<file path="config.mk">
export PLATFORM = asap7
export DESIGN_NAME = agc_counter_arbiter
export DESIGN_NICKNAME = d
export VERILOG_FILES = /design/src/rtl/agc_counter_arbiter.sv
export SDC_FILE = /design/constraint.sdc
export NUM_CORES = 1
export LEC_CHECK = 0
export BUFFER_PORTS_ARGS = -buffer_cell BUFx4_ASAP7_75t_R
export CAP_MARGIN = 20
export CORE_ASPECT_RATIO = 0.8
export CORE_UTILIZATION = 56
export CORNER = TC
export CTS_CLUSTER_SIZE = 12
export DETAILED_ROUTE_END_ITERATION = 10
export GPL_TIMING_DRIVEN = 0
export PLACE_DENSITY = 0.86
export SLEW_MARGIN = 10
export SYNTH_ARGS = -nofsm -noshare
export SYNTH_HDL_FRONTEND = slang
export SYNTH_SLANG_ARGS = --single-unit
</file>
<file path="constraint.sdc">
# times in ps, capacitances in fF
create_clock -name CLOCK -period 1280 [get_ports CLOCK]
set_clock_uncertainty 10 [all_clocks]
set_input_delay 192 -clock CLOCK [delete_from_list [all_inputs] [get_ports CLOCK]]
set_output_delay 192 -clock CLOCK [all_outputs]
set_load 2 [all_outputs]
</file>
<file path="src/rtl/agc_counter_arbiter.sv">
// agc_counter_arbiter
// Counter-cell priority arbiter and sequencer. Holds plus/minus increment
// requests from the involuntary counter cells as pending bits and, at each
// memory-cycle boundary, steals one counter cycle for the highest-priority
// pending cell (cell 0 highest).
//
// Ports
//   CLOCK     in   system clock, rising edge
//   SIM_RST   in   synchronous active-high reset
//   REQ_P     in   per-cell plus-increment request pulse
//   REQ_M     in   per-cell minus-increment request pulse
//   MCT_END   in   end-of-memory-cycle pulse
//   INKL      in   inhibit starting counter cycles
//   CTR_BUSY  out  counter cycle in progress
//   CTR_ADDR  out  erasable address of serviced cell, 0 when idle
//   CTR_OP    out  00 none, 01 PINC, 10 MINC
//   CTR_DONE  out  one-clock pulse after a counter cycle
//   CTR_PEND  out  OR of all pending bits
//   REQ_LOST  out  one-clock pulse when a duplicate request is dropped
module agc_counter_arbiter #(
    parameter int unsigned NCTR      = 20,
    parameter logic [11:0] BASE_ADDR = 12'o0024,
    parameter int unsigned CYCLE_LEN = 12
) (
    input  logic            CLOCK,
    input  logic            SIM_RST,
    input  logic [NCTR-1:0] REQ_P,
    input  logic [NCTR-1:0] REQ_M,
    input  logic            MCT_END,
    input  logic            INKL,
    output logic            CTR_BUSY,
    output logic [11:0]     CTR_ADDR,
    output logic [1:0]      CTR_OP,
    output logic            CTR_DONE,
    output logic            CTR_PEND,
    output logic            REQ_LOST
);

    localparam int unsigned ADDR_W = 12;
    localparam int unsigned SEL_W  = (NCTR > 1) ? $clog2(NCTR) : 1;
    localparam int unsigned CNT_W  = $clog2(CYCLE_LEN + 1);

    localparam logic [1:0] OP_NONE = 2'b00;
    localparam logic [1:0] OP_PINC = 2'b01;
    localparam logic [1:0] OP_MINC = 2'b10;

    typedef enum logic [1:0] {
        S_IDLE = 2'd0,
        S_ARB  = 2'd1,
        S_RUN  = 2'd2,
        S_DONE = 2'd3
    } state_e;

    state_e              state_q, state_d;
    logic [NCTR-1:0]     pp_q, pp_d;
    logic [NCTR-1:0]     pm_q, pm_d;
    logic [SEL_W-1:0]    sel_q, sel_d;
    logic [1:0]          op_q, op_d;
    logic [CNT_W-1:0]    cnt_q, cnt_d;

    logic                busy_q, busy_d;
    logic [ADDR_W-1:0]   addr_q, addr_d;
    logic [1:0]          ctr_op_q, ctr_op_d;
    logic                done_q, done_d;
    logic                pend_q, pend_d;
    logic                lost_q, lost_d;

    logic                last_run_c;
    logic [NCTR-1:0]     svc_c;
    logic [NCTR-1:0]     cand_c;
    logic [SEL_W-1:0]    pick_c;
    logic                found_c;

    // Final clock of the counter cycle; the serviced bit clears at its end.
    assign last_run_c = (state_q == S_RUN) && (cnt_q == CNT_W'(CYCLE_LEN - 1));
    assign svc_c      = last_run_c ? (NCTR'(1) << sel_q) : '0;

    // Request capture. The service clear is applied after capture, but a
    // lone same-sign request on the final clock re-arms the bit and is not
    // counted as a duplicate.
    always_comb begin
        pp_d   = pp_q;
        pm_d   = pm_q;
        lost_d = 1'b0;
        for (int unsigned i = 0; i < NCTR; i++) begin
            if (REQ_P[i] && !REQ_M[i]) begin
                if (pm_q[i]) begin
                    pp_d[i] = 1'b0;
                    pm_d[i] = 1'b0;
                end else if (pp_q[i]) begin
                    if (!(svc_c[i] && (op_q == OP_PINC))) begin
                        lost_d = 1'b1;
                    end
                end else begin
                    pp_d[i] = 1'b1;
                end
            end else if (REQ_M[i] && !REQ_P[i]) begin
                if (pp_q[i]) begin
                    pp_d[i] = 1'b0;
                    pm_d[i] = 1'b0;
                end else if (pm_q[i]) begin
                    if (!(svc_c[i] && (op_q == OP_MINC))) begin
                        lost_d = 1'b1;
                    end
                end else begin
                    pm_d[i] = 1'b1;
                end
            end
            if (svc_c[i]) begin
                if ((op_q == OP_PINC) && !(REQ_P[i] && !REQ_M[i])) begin
                    pp_d[i] = 1'b0;
                end
                if ((op_q == OP_MINC) && !(REQ_M[i] && !REQ_P[i])) begin
                    pm_d[i] = 1'b0;
                end
            end
        end
    end

    assign pend_d = |(pp_d | pm_d);

    // Arbitration candidates: cells pending now that survive this clock's capture.
    always_comb begin
        cand_c  = (pp_q | pm_q) & (pp_d | pm_d);
        found_c = 1'b0;
        pick_c  = '0;
        for (int i = int'(NCTR) - 1; i >= 0; i--) begin
            if (cand_c[i]) begin
                found_c = 1'b1;
                pick_c  = SEL_W'(i);
            end
        end
    end

    // Next-state and registered-output logic.
    always_comb begin
        state_d = state_q;
        sel_d   = sel_q;
        op_d    = op_q;
        cnt_d   = cnt_q;
        unique case (state_q)
            S_IDLE: begin
                if (MCT_END && pend_q && !INKL) begin
                    state_d = S_ARB;
                end
            end
            S_ARB: begin
                if (found_c) begin
                    sel_d   = pick_c;
                    op_d    = pp_d[pick_c] ? OP_PINC : OP_MINC;
                    cnt_d   = '0;
                    state_d = S_RUN;
                end else begin
                    state_d = S_IDLE;
                end
            end
            S_RUN: begin
                if (last_run_c) begin
                    state_d = S_DONE;
                end else begin
                    cnt_d = CNT_W'(cnt_q + 1'b1);
                end
            end
            S_DONE: begin
                state_d = S_IDLE;
            end
            default: begin
                state_d = S_IDLE;
            end
        endcase
        busy_d   = (state_d == S_RUN);
        addr_d   = busy_d ? (BASE_ADDR + ADDR_W'(sel_d)) : '0;
        ctr_op_d = busy_d ? op_d : OP_NONE;
        done_d   = (state_d == S_DONE);
    end

    // State and output registers.
    always_ff @(posedge CLOCK) begin
        if (SIM_RST) begin
            state_q  <= S_IDLE;
            pp_q     <= '0;
            pm_q     <= '0;
            sel_q    <= '0;
            op_q     <= OP_NONE;
            cnt_q    <= '0;
            busy_q   <= 1'b0;
            addr_q   <= '0;
            ctr_op_q <= OP_NONE;
            done_q   <= 1'b0;
            pend_q   <= 1'b0;
            lost_q   <= 1'b0;
        end else begin
            state_q  <= state_d;
            pp_q     <= pp_d;
            pm_q     <= pm_d;
            sel_q    <= sel_d;
            op_q     <= op_d;
            cnt_q    <= cnt_d;
            busy_q   <= busy_d;
            addr_q   <= addr_d;
            ctr_op_q <= ctr_op_d;
            done_q   <= done_d;
            pend_q   <= pend_d;
            lost_q   <= lost_d;
        end
    end

    assign CTR_BUSY = busy_q;
    assign CTR_ADDR = addr_q;
    assign CTR_OP   = ctr_op_q;
    assign CTR_DONE = done_q;
    assign CTR_PEND = pend_q;
    assign REQ_LOST = lost_q;

endmodule

</file>
=== Yosys cells after proc, flatten, opt, wreduce, memory -nomap -nowiden ===
Cells that the tools add are included.
Widths: inputs -> output; s select.

* Register bits after elaboration: 71
* Output and inout port bits: 18

* Add/sub/neg operators: 2
* Order comparisons: 1
* Equal/unequal tests: 10
* Shift-type cells: 1
* Mux-type cells: 415
* Bitwise logic cells: 4
* Reduce and logical (&&, ||, !) cells: 209

{| class="wikitable"
|+ Operators with widths
! cell !! number
|-
| $mux 1 || 381
|-
| $logic_and 1x1->1 || 123
|-
| $mux 5 || 22
|-
| $logic_not 1->1 || 81
|-
| $or 20x20->20 || 2
|-
| $and 20x20->20 || 1
|-
| $mux 20 || 1
|-
| $reduce_or 20->1 || 1
|-
| $shl 1x5->20 const A || 1
|-
| $mux 2 || 6
|-
| $eq 2x2->1 const B || 5
|-
| $mux 4 || 2
|-
| $pmux 2 s4 || 1
|-
| $pmux 4 s2 || 1
|-
| $add 5x5->6 const A || 1
|-
| $lt 5x6->1 const B || 1
|-
| $bmux 1 s5 || 1
|-
| $add 4x1->4 const B || 1
|-
| $eq 2x1->1 const B || 2
|-
| $eq 4x4->1 const B || 1
|-
| $ne 2x2->1 const B || 2
|-
| $reduce_and 3->1 || 1
|-
| $logic_not 2->1 || 1
|-
| $reduce_bool 2->1 || 1
|-
| 2 further kinds || 2
|}

=== Logic depth before layout (Yosys ltp) ===
Gate-level depths: netlist of the first run.

* Depth after elaboration: 104
* Gate-level depth with buffers: 17
* Mapped depth without buffers: 13

=== Least setup slack after synthesis of the first run ===
Ideal clock, no wire load.

* Kind: input-to-reg
* Start: in REQ_P[3]
* End: reg cnt_q[3]
* Library setup time: 14.3 ps
* Arrival: 597.0 ps
* Data required time: 1,255.7 ps
* Slack: 658.7 ps
* Stages: 16
* Path buffers: 3
* Cell sequence: BUFx2 > XNOR2x2 > NAND2x1 > AO31x2 > AND4x1 > AO21x1 > BUFx4f > AND4x1 > AND4x1 > OR3x1 > BUFx6f > AO21x2 > OR3x2 > OR2x2 > XNOR2x1 > AND2x4

* Word-level cells in the longest chain between the ends: 14
* Elaborated cells on any way between the ends: 23
* Those cells by class: eq/ne: 1; mux: 12; bitwise: 2; reduce/logical: 8

{| class="wikitable"
|+ RTL lines
! element !! RTL line !! RTL
|-
| start: declaration || 27 || <nowiki>input logic [NCTR-1:0] REQ_P,</nowiki>
|-
| $logic_not 1->1 || 97, 113 ||
|-
| $logic_and 1x1->1 || 97, 113 ||
|-
| $mux 1 or $logic_not 1->1 (tied branches) || 97, 113 ||
|-
| $mux 1 or $logic_and 1x1->1 (tied branches) || 86, 113 ||
|-
| $mux 1 (on tied branches) || 110, 113 ||
|-
| $mux 1 || 109 || <nowiki>if (svc_c[i]) begin</nowiki>
|-
| $or 20x20->20 (*) || 124 || <nowiki>cand_c = (pp_q | pm_q) & (pp_d | pm_d);</nowiki>
|-
| $and 20x20->20 (*) || 124 ||
|-
| $mux 1 (*) (4 in a row) || 128 || <nowiki>if (cand_c[i]) begin</nowiki>
|-
| $ne 2x2->1 (no line) (*) || - ||
|-
| $reduce_and 3->1 (no line) (*) || - ||
|-
| end signal: assignment || 198 || <nowiki>cnt_q <= cnt_d;</nowiki>
|-
| end: declaration || 59 || <nowiki>logic [CNT_W-1:0] cnt_q, cnt_d;</nowiki>
|}

Every way passes the cells marked *; elsewhere a longest branch is shown, timed or not.
A chain may end at the register's enable or synchronous reset.

=== Worst setup path after layout of the first run ===
* Start: reg op_q[1]
* End: reg cnt_q[3]

* Word-level cells in the longest chain between the ends: 28
* Elaborated cells on any way between the ends: 146
* Those cells by class: eq/ne: 3; mux: 100; bitwise: 2; reduce/logical: 41

{| class="wikitable"
|+ RTL lines
! element !! RTL line !! RTL
|-
| start: declaration || 58 || <nowiki>logic [1:0] op_q, op_d;</nowiki>
|-
| start signal: assignment || 197 || <nowiki>op_q <= op_d;</nowiki>
|-
| $eq 2x1->1 or $eq 2x2->1 (tied branches) || 110, 113 ||
|-
| $logic_and 1x1->1 (on tied branches) || 110, 113 ||
|-
| $mux 1 (on tied branches) || 110, 113 ||
|-
| $mux 1 || 109 ||
|-
| $or 20x20->20 (*) || 124 ||
|-
| $and 20x20->20 (*) || 124 ||
|-
| $mux 1 (19 in a row) || 128 ||
|-
| $mux 1 (*) || 128 ||
|-
| $ne 2x2->1 (no line) (*) || - ||
|-
| $reduce_and 3->1 (no line) (*) || - ||
|}

Marked as above.

==> results_dict.tcl, run 1 <==
set metrics [dict create \
    pre_cts_ws_ps 630 \
    cellLeakagePower_nw 82.2 \
    cpMostUsedCell "AND4x1" \
    die_area_um2 204 \
    vias 6931 \
    fin_tns_setup_ps 0 \
    avgSynthCellArea_um2 0.117 \
    gp_congestion 0.625 \
    tightest_slew_ps 87.3 \
    core_area_um2 148 \
    start_util_pct 57.1 \
    max_cap_violations 0 \
    slew_violations 0 \
    cts_buffers 9 \
    rsz0062_at_grt "no" \
    pwr-share-clk_pct 26.7 \
    die_height_um 13.0 \
    crit_type "reg -> reg" \
    wl_m4_um 327 \
    hold_class "reg -> reg" \
    die_x_um 15.7 \
    critPathMaxStageDelay_ps 81 \
    finalPower_mw 0.195 \
    worstPathMaxFanout 10 \
    p_sw_mw 0.0700 \
    synth_seq_cells 65 \
    dr.pass1.iters 4 \
    synth_top_area_cell "DFFHQNx1" \
    p_sw_share_pct 36.0 \
    synthSimpleGateAreaFrac_pct 39.4 \
    hold_buffers 0 \
    fin_crit_sh_pct 46.5 \
    via_per_inst 7.92 \
    wl_per_cell_um 2.31 \
    power_density_nw_per_um2 2060 \
    seq_power_share_pct 34.5 \
    yosys.area_share.adder_pct 0 \
    cts_max_level 3 \
    dpl.hpwl_um 1660 \
    overflow 0 \
    synth_comb_area_leader "simple AND/OR/NAND/NOR gates" \
    synth-async-reset-ratio_pct 0 \
    grt_max_degree 14 \
    arrival_ps 638 \
    final_cell_mix "INVx1 (91), NOR2x1 (74), DFFHQNx1 (65)" \
    cts_resized 0 \
    ir_drop_mv 0.806 \
    yosys_warnings 1 \
    routed_wl_um 2020 \
    cp-start-kind "flop" \
    wl_m3_um 946 \
    num_rows 40 \
    grt_pass1_vias 6440 \
    cts_sinks 65 \
    fmax_ghz 1.68 \
    grt_usage_pct 12.2 \
    synth_cell_types 48 \
    cts_tree "done" \
    cts_buffer_depth 2 \
    first_iter_violations 226 \
    diodes 0 \
    synthCells 722 \
    required_ps 1323 \
    drc 0 \
    num_io_pins 62 \
    finalWorstSetupSlack_ps 685 \
    yosysSeqAreaShare_pct 22.5 \
    io_buffer_count 52 \
    status "finished, final reports clean" \
    power.internal_mw 0.125 \
    synth-compound-area-share_pct 25.4 \
    layout_commonest_cell "INVx1" \
    final_antenna_net_count 0 \
    p_comb_share_pct 38.8 \
    hold_viol 0 \
    insertion_delay_ps 67 \
    postCtsSetupRepairBufs 0 \
    setup-violations-final 0 \
    grt_first_pass_wirelength_um 3170 \
    m2Wirelength_um 694 \
    synth-xor-area-share_pct 4.01 \
    area_growth_pct 12.0 \
    slew_headroom_pct 72.7 \
    yosys.area.top_type_share_pct 22.5 \
    path_buf_inv 3 \
    critPathSlowestCell "DFFHQNx1" \
    cts_root_buf "BUFx4" \
    end_kind "flop" \
    path_cells "INVx1 > AND4x1 > AO32x1 > AND4x1 > AO21x1 > BUFx4f > AND4x1 > AND4x1 > OR3x1 > BUFx6f > AO21x2 > OR3x2 > OR2x2 > XNOR2x1 > AND2x4" \
    period_needed_ps 595 \
    layout-drive-gt1-share_pct 34.5 \
    final_nets 834 \
    cts.clk_slew.worst_paths_ps 23 \
    ys.flop_type "DFFHQNx1" \
    cp_top_family "simple AND/OR/NAND/NOR gates" \
    yosys-top-cells-area "DFFHQNx1 (22%), NOR2x1 (7.7%), AND3x1 (5.2%)" \
    syn_area_um2 84.3 \
]
## cell families after synthesis
| kind of cell | count (synthesis) |
|---|---|
| xor+xnor | 21 |
| compound gates | 161 |
| buf+inv | 127 |
| simple gates | 347 |
| other cells | 1 |
| flops | 65 |
## synthesized netlist by cell type, types with 2 or more instances
cell type  number
AND2x4          3
OAI21x1        10
OA211x2        22
BUFx4f          6
OR3x1          36
AOI21x1        16
AND4x1         25
AO22x1          9
AND5x1         14
AO31x2         15
NOR2x1         74
OR5x1           4
AO32x1          5
NAND3x1        10
OR5x2           2
AO22x2          4
DFFHQNx1       65
BUFx3           3
OR4x1          19
OA22x2          5
OA21x2         28
INVx1          91
XOR2x2         19
BUFx2          21
NAND2x1        44
AND2x2         37
AND3x1         50
OA31x2          5
OR2x2          21
BUFx6f          5
OAI22x1         4
AO21x2          2
AOI22x1         7
AOI211x1        7
AO21x1         19
NOR3x1          3
## flip-flops by register name, indices dropped and copies added, names as in the netlist, 2 cells and up
signal and cells:
pp_q 20, CTR_ADDR 6, sel_q 5, state_q 2, CTR_OP 2, cnt_q 4, pm_q 20, op_q 2
## area by class of cell
cell class              instances  area, µm²
multi-input cells             529       58.0
tie cells                       6      0.262
clock buffers                  11       1.56
fillers                       720       53.2
repair buffers                 52       5.31
flip-flops and latches         65       19.0
plain buffers                  35       3.22
clock inverters                 5      0.714
inverters                      92       4.04
well taps                      80       2.33
## through the flow
step,utilization (%),std cells,hold slack [ps],cell area (µm²)
3_5_place_dp,62.4,859,62.2,92.1
2_1_floorplan,-,727,59.4,84.5
5_1_grt,64.0,875,64.4,94.4
3_3_place_gp,62.4,859,61.6,92.1
6_report,64.0,875,61.4,94.4
4_1_cts,64.0,875,62.1,94.4
## worst paths after layout
| check | endpoint | from | cells past startpoint | slack, ps |
|---|---|---|---|---|
| setup / recovery | cnt_q[3]$_SDFFE_PP0P_ | op_q[1]$_SDFF_PP0_ | 15 | 685 |
| hold / removal | cnt_q[1]$_SDFFE_PP0P_ | cnt_q[1]$_SDFFE_PP0P_ | 2 | 61 |
| setup reg to reg | cnt_q[3]$_SDFFE_PP0P_ | op_q[1]$_SDFF_PP0_ | 15 | 685 |
| hold reg to reg | cnt_q[1]$_SDFFE_PP0P_ | cnt_q[1]$_SDFFE_PP0P_ | 2 | 61 |
## routing by layer
| layer | global-route usage (%) | vias up | share of wire [%] |
|---|---|---|---|
| M1 | - | 2680 | - |
| M2 | 28.1 | 3630 | 34 |
| M3 | 23.9 | 556 | 47 |
| M4 | 5.17 | 63 | 16 |
| M5 | 2.60 | 2 | 2.5 |
| M6 | 0 | 0 | 0.050 |
| M7 | 0 | - | 0 |
## tightest hold or removal path, delay by kind of cell, from the launching register on
kind            cells  cell delay [ps]
flops               1               61
compound gates      1               10
simple gates        1               16
## power by group through the flow
stage | Combinational, mW | Clock (mW) | Sequential, mW
after floorplan | 0.0618 | 0 | 0.0690
after global placement | 0.0730 | 0 | 0.0694
after detailed placement | 0.0742 | 0 | 0.0695
after CTS | 0.0744 | 0.0523 | 0.0670
after global routing | 0.0781 | 0.0544 | 0.0673
final | 0.0754 | 0.0520 | 0.0671
Note: power is estimated with default switching activity, not from simulation.
==> inputs of run 2 (changes only) <==
Settings changed: ABC_AREA from default to 1, PLACE_DENSITY 0.86 to 0.85.
Clock period 1280 ps to 610 ps, I/O delays scaled along.
==> run 2 against run 1 <==
  * Power up 120%
  * Synthesized cell count is 18% higher
  * Utilization up 0.39 points
  * Global-route usage fell by 1.0 points
==> results_dict.tcl, run 2 <==
set metrics [dict create \
    regToRegStartpoint "sel_q[2]$_SDFF_PP0_" \
    synth_seq_cells 65 \
    cellLeakagePower_nw 84.4 \
    core_area_um2 155 \
    drc 0 \
    cts_buffer_depth 2 \
    reg2regPathDepth 19 \
    dpl.hpwl_um 1620 \
    via_per_inst 6.92 \
    grt_usage_pct 11.2 \
    final_cell_mix "INVx1 (193), NOR2x1 (116), BUFx4 (64)" \
    grt_pass1_vias 6462 \
    cts_tree "done" \
    gp_congestion 0.610 \
    syn_area_um2 88.5 \
    critical_path.startpoint "sel_q[2]$_SDFF_PP0_" \
    hold_viol 0 \
    hold_buffers 0 \
    layout_commonest_cell "INVx1" \
    hold_class "in -> reg" \
    end_kind "flop" \
    yosysMostFrequentCell "INVx1" \
    critPathSlowestCell "DFFHQNx2" \
    setup-violations-final 0 \
    cts.clk_slew.worst_paths_ps 24 \
    rrSetupSlack_ps 15 \
    ys.flop_type "DFFHQNx1" \
    slew_headroom_pct 70.0 \
    arrival_ps 643 \
    cts_sinks 65 \
    avgSynthCellArea_um2 0.104 \
    yosys_warnings 1 \
    dr.pass1.iters 4 \
    rr_endpoint "op_q[1]$_SDFF_PP0_" \
    required_ps 659 \
    tightest_slew_ps 96.1 \
    period_needed_ps 595 \
    cts_buffers 9 \
    io_buffer_count 55 \
    num_io_pins 62 \
    power_density_nw_per_um2 4390 \
    fmax_ghz 1.68 \
    synth_top_area_cell "DFFHQNx1" \
    grt_max_degree 13 \
    final_nets 975 \
    overflow 0 \
    wl_m3_um 880 \
    die_height_um 13.2 \
    hp-start "SIM_RST" \
    fin_crit_sh_pct 97.5 \
    die_area_um2 213 \
    first_iter_violations 175 \
    worstPathMaxFanout 6 \
    yosys-top-cells-count "INVx1 (194), NOR2x1 (116), DFFHQNx1 (65), AOI21x1 (63), NAND2x1 (59)" \
    rsz0062_at_grt "no" \
    slew_violations 0 \
    start_util_pct 57.2 \
    fin_tns_setup_ps 0 \
    area_growth_pct 12.5 \
    crit_type "reg -> reg" \
    vias 7045 \
    wl_m4_um 297 \
    m2Wirelength_um 722 \
    final_antenna_net_count 0 \
    layout-drive-gt1-share_pct 23.0 \
    critPathMaxStageDelay_ps 80 \
    yosys-top-cells-area "DFFHQNx1 (21%), NOR2x1 (11%), INVx1 (9.6%)" \
    cts_root_buf "BUFx4" \
    diodes 0 \
    cpMostUsedCell "AOI21x1" \
    max_cap_violations 0 \
    yosysSeqAreaShare_pct 21.4 \
    die_x_um 16.1 \
    cp-start-kind "flop" \
    synthCells 855 \
    grt_first_pass_wirelength_um 3060 \
    cts_max_level 3 \
    insertion_delay_ps 65 \
    synth-async-reset-ratio_pct 0 \
    whs_ps 34.1 \
    synth_cell_types 41 \
    status "finished, final reports clean" \
    fin_util_pct 64.4 \
    wl_per_cell_um 1.91 \
    path_cells "INVx1 > AND3x1 > INVx1 > OR3x1 > AO32x1 > NOR2x1 > AOI21x1 > NOR2x1 > AND2x4 > NAND2x2 > NAND2x1 > INVx1 > AOI21x1 > AOI21x1 > NAND2x1 > AND3x1 > NOR2x1 > NAND2x1 > AOI21x1" \
    num_rows 41 \
    yosys.area.top_type_share_pct 21.4 \
    endpoint "op_q[1]$_SDFF_PP0_" \
    ir_drop_mv 1.91 \
    routed_wl_um 1950 \
]
## run 2: cell count changes in the layout (fill, tap and decap cells not counted), sizes merged, moves of 20 or more
cell,previous run,this run
NAND2,44,66
INV,96,205
NOR2,74,122
OAI21,10,43
AND4,26,6
AOI21,16,63
## run 2: routing by layer
metal  global-route usage (%)  share of wire [%]  vias to the layer above
M1                          -                  -                     2861
M4                       4.09                 15                       48
M7                          0                  0                        -
M6                          0               0.31                        0
M3                       21.0                 45                      483
M2                       27.5                 37                     3651
M5                       2.34                2.1                        2
## run 2: layout make-up
class / count / area [µm²]
tie: 6 / 0.262
multi-input combinational: 564 / 58.7
clock inverter: 3 / 0.292
sequential: 65 / 19.0
tap: 82 / 2.39
clock buffer: 13 / 2.03
inverter: 202 / 9.07
timing repair buffer: 60 / 6.05
fill: 802 / 55.2
buffer: 23 / 1.84
## run 2: worst max-delay path: cells and delay by family (launching register included)
kind | cells | cell delay [ps]
buffers and inverters | 3 | 94
AND/OR/NAND/NOR | 11 | 287
AO/OA/AOI/OAI | 5 | 111
flip-flops | 1 | 80
## run 2: per-stage QoR
stage / setup slack, ps / power, mW / instances / instance area, µm²
6_report: 15.5 / 0.438 / 1018 / 99.7
5_1_grt: 0.374 / 0.449 / 1018 / 99.7
4_1_cts: 7.58 / 0.436 / 1013 / 99.1
3_5_place_dp: 7.59 / 0.320 / 997 / 96.8
3_3_place_gp: 10.7 / 0.318 / 997 / 96.8
2_1_floorplan: 47.1 / 0.293 / 860 / 88.8
## run 2: repair_timing
action,4_1_cts,5_1_grt
setup buffers,0,5
setup endpoints to repair,0,9
resized for setup,0,6
## run 2: where the power goes
| part | leakage (nW) | total (mW) | switching (mW) | internal [mW] |
|---|---|---|---|---|
| clock | 3.14 | 0.120 | 0.0523 | 0.0677 |
| sequential | 14.6 | 0.139 | 0.00614 | 0.133 |
| combinational | 66.7 | 0.178 | 0.109 | 0.0688 |
| total | 84.4 | 0.438 | 0.168 | 0.270 |
## run 2: worst min-delay path by stage
stage                     slack, ps                     to  cells past startpoint
after global placement           62  cnt_q[3]$_SDFFE_PP0P_                      2
after global routing             31    sel_q[0]$_SDFF_PP0_                      2
after detailed placement         63  cnt_q[3]$_SDFFE_PP0P_                      2
after floorplan                  59  cnt_q[3]$_SDFFE_PP0P_                      2
after CTS                        34    sel_q[0]$_SDFF_PP0_                      2
final                            34    sel_q[0]$_SDFF_PP0_                      2
## run 2: logic make-up after synthesis
kind of cell              after synthesis  share of synthesized area (%)
AOI/OAI and AO/OA                     158                           20.0
DFF                                    65                           21.4
xor gates and xnor gates                9                           1.65
buffers and inverters                 225                           12.3
and+or+nand+nor                       397                           44.6
other                                   1                         0.0494
==> inputs of run 3 (changes only) <==
Clock period 610 ps to 580 ps, I/O delays scaled along.
==> run 3 against run 2 <==
  * Combinational power is 16% higher
  * Non-clock buffer count is 50 higher
  * Via count is 6.1% higher
  * Critical path depth is 4 higher
  * Setup slack worse by 13 ps
  * Sequential share of layout area is 0.92 points lower
  * Critical path type unchanged
==> results_dict.tcl, run 3 (synthesis results as in run 2) <==
set metrics [dict create \
    fin_util_pct 67.6 \
    p_comb_share_pct 43.2 \
    cts.clk_slew.worst_paths_ps 24 \
    area_growth_pct 18.2 \
    p_sw_mw 0.183 \
    insertion_delay_ps 66 \
    gp_congestion 0.610 \
    wl_per_cell_um 1.97 \
    final_cell_mix "INVx1 (189), NOR2x1 (115), BUFx4 (64)" \
    die_x_um 16.1 \
    grt_max_degree 13 \
    critPathSlowestCell "DFFHQNx1" \
    tightest_slew_ps 79.0 \
    fin_tns_setup_ps 0 \
    power.internal_mw 0.297 \
    overflow 0 \
    grt_usage_pct 11.4 \
    routed_wl_um 2100 \
    final_cells 1068 \
    status "finished, final reports clean" \
    ir_drop_mv 2.14 \
    setup-violations-final 0 \
    drc 0 \
    slew_headroom_pct 75.3 \
    first_iter_violations 179 \
    die_height_um 13.2 \
    fmax_ghz 1.73 \
    cts_buffer_depth 2 \
    io_buffer_count 55 \
    final_antenna_net_count 0 \
    n_fill_cell 729 \
    dpl.hpwl_um 1620 \
    seq_power_share_pct 30.5 \
    cts_max_level 3 \
    period_needed_ps 577 \
    via_per_inst 7.00 \
    die_area_um2 213 \
    cts_sinks 65 \
    core_area_um2 155 \
    p_sw_share_pct 38.1 \
    cp-start-kind "flop" \
    end_kind "flop" \
    slew_violations 0 \
    grt_pass1_vias 6517 \
    layout-drive-gt1-share_pct 28.2 \
    layout_commonest_cell "INVx1" \
    hold_class "in -> reg" \
    diodes 0 \
    cellLeakagePower_nw 93.4 \
    vias 7475 \
    dp_cells 997 \
    hold_buffers 0 \
    worstPathMaxFanout 10 \
    required_ps 629 \
    path_cells "BUFx2 > INVx1 > NOR2x2 > AND3x1 > NOR2x1 > NAND2x1 > AND2x4 > INVx4 > NOR2x2 > AOI21x1 > NOR2x1 > AND2x4 > BUFx6f > NAND2x2 > NAND2x1 > INVx2 > AOI21x1 > AOI21x1 > NAND2x1 > AND3x1 > NOR2x1 > NAND2x1 > AOI21x1" \
    final_nets 1025 \
    critPathMaxStageDelay_ps 67 \
    cts_buffers 9 \
    cts_root_buf "BUFx4" \
    power_density_nw_per_um2 4590 \
    crit_type "reg -> reg" \
    cts_tree "done" \
    pwr-share-clk_pct 26.3 \
    arrival_ps 626 \
    max_cap_violations 0 \
    num_rows 41 \
    dr.pass1.iters 4 \
    start_util_pct 57.2 \
    fin_crit_sh_pct 99.5 \
    grt_first_pass_wirelength_um 3120 \
    num_io_pins 62 \
    hold_viol 0 \
]
-- run 3: power by group through the flow --
stage          clock (mW)  combinational [mW]  sequential (mW)
4_1_cts             0.127               0.186            0.147
5_1_grt             0.131               0.214            0.147
6_report            0.126               0.207            0.147
2_1_floorplan           0               0.157            0.151
3_5_place_dp            0               0.184            0.152
3_3_place_gp            0               0.183            0.152
-- run 3: worst paths after layout --
check | from | cells after the start | slack [ps] | to
min reg2reg | pp_q[8]$_SDFF_PP0_ | 2 | 67 | pm_q[8]$_SDFF_PP0_
max | sel_q[3]$_SDFF_PP0_ | 23 | 3 | op_q[1]$_SDFF_PP0_
max reg2reg | sel_q[3]$_SDFF_PP0_ | 23 | 3 | op_q[1]$_SDFF_PP0_
min | SIM_RST | 2 | 29 | sel_q[0]$_SDFF_PP0_
-- run 3: layout make-up --
| class | instances | area, µm² | area share, % |
|---|---|---|---|
| inverter | 202 | 9.17 | 8.76 |
| buffer | 23 | 1.94 | 1.85 |
| multi-input combinational | 564 | 59.2 | 56.5 |
| sequential | 65 | 19.0 | 18.1 |
| tap | 82 | 2.39 | 2.28 |
| clock buffer | 13 | 2.03 | 1.94 |
| clock inverter | 3 | 0.292 | 0.279 |
| tie | 6 | 0.262 | 0.251 |
| timing repair buffer | 110 | 10.5 | 10.0 |
-- run 3: repair_timing --
item,CTS,global route
hold endpoints to repair,0,0
gates resized for setup,11,15
endpoints found under the setup margin,9,10
pin swaps,2,24
setup buffers,11,44
-- run 3: metrics by stage --
stage	power, mW	hold WS [ps]	setup slack, ps	area (µm²)
2_1_floorplan	0.308	59.1	17.1	88.8
4_1_cts	0.460	29.3	0.222	101
3_5_place_dp	0.337	63.0	-22.4	96.8
6_report	0.480	29.4	2.67	105
3_3_place_gp	0.335	62.2	-19.3	96.8
5_1_grt	0.492	26.7	-10.3	105
-- run 3: critical path, delay by kind of cell, from the launching register on --
kind / cells / cell delay [ps]
buffers and inverters: 5 / 129
AO/OA/AOI/OAI: 4 / 59
flip-flops: 1 / 67
AND/OR/NAND/NOR: 14 / 298
-- run 3: per-layer routing --
metal,GRT usage (%),part of all wire [%],vias up,wire (µm)
M7,0,0,-,0
M6,0,0.24,0,5
M5,2.49,2.0,4,43
M4,4.55,16,65,344
M3,21.6,47,605,985
M2,27.4,34,3842,722
M1,-,-,2959,-
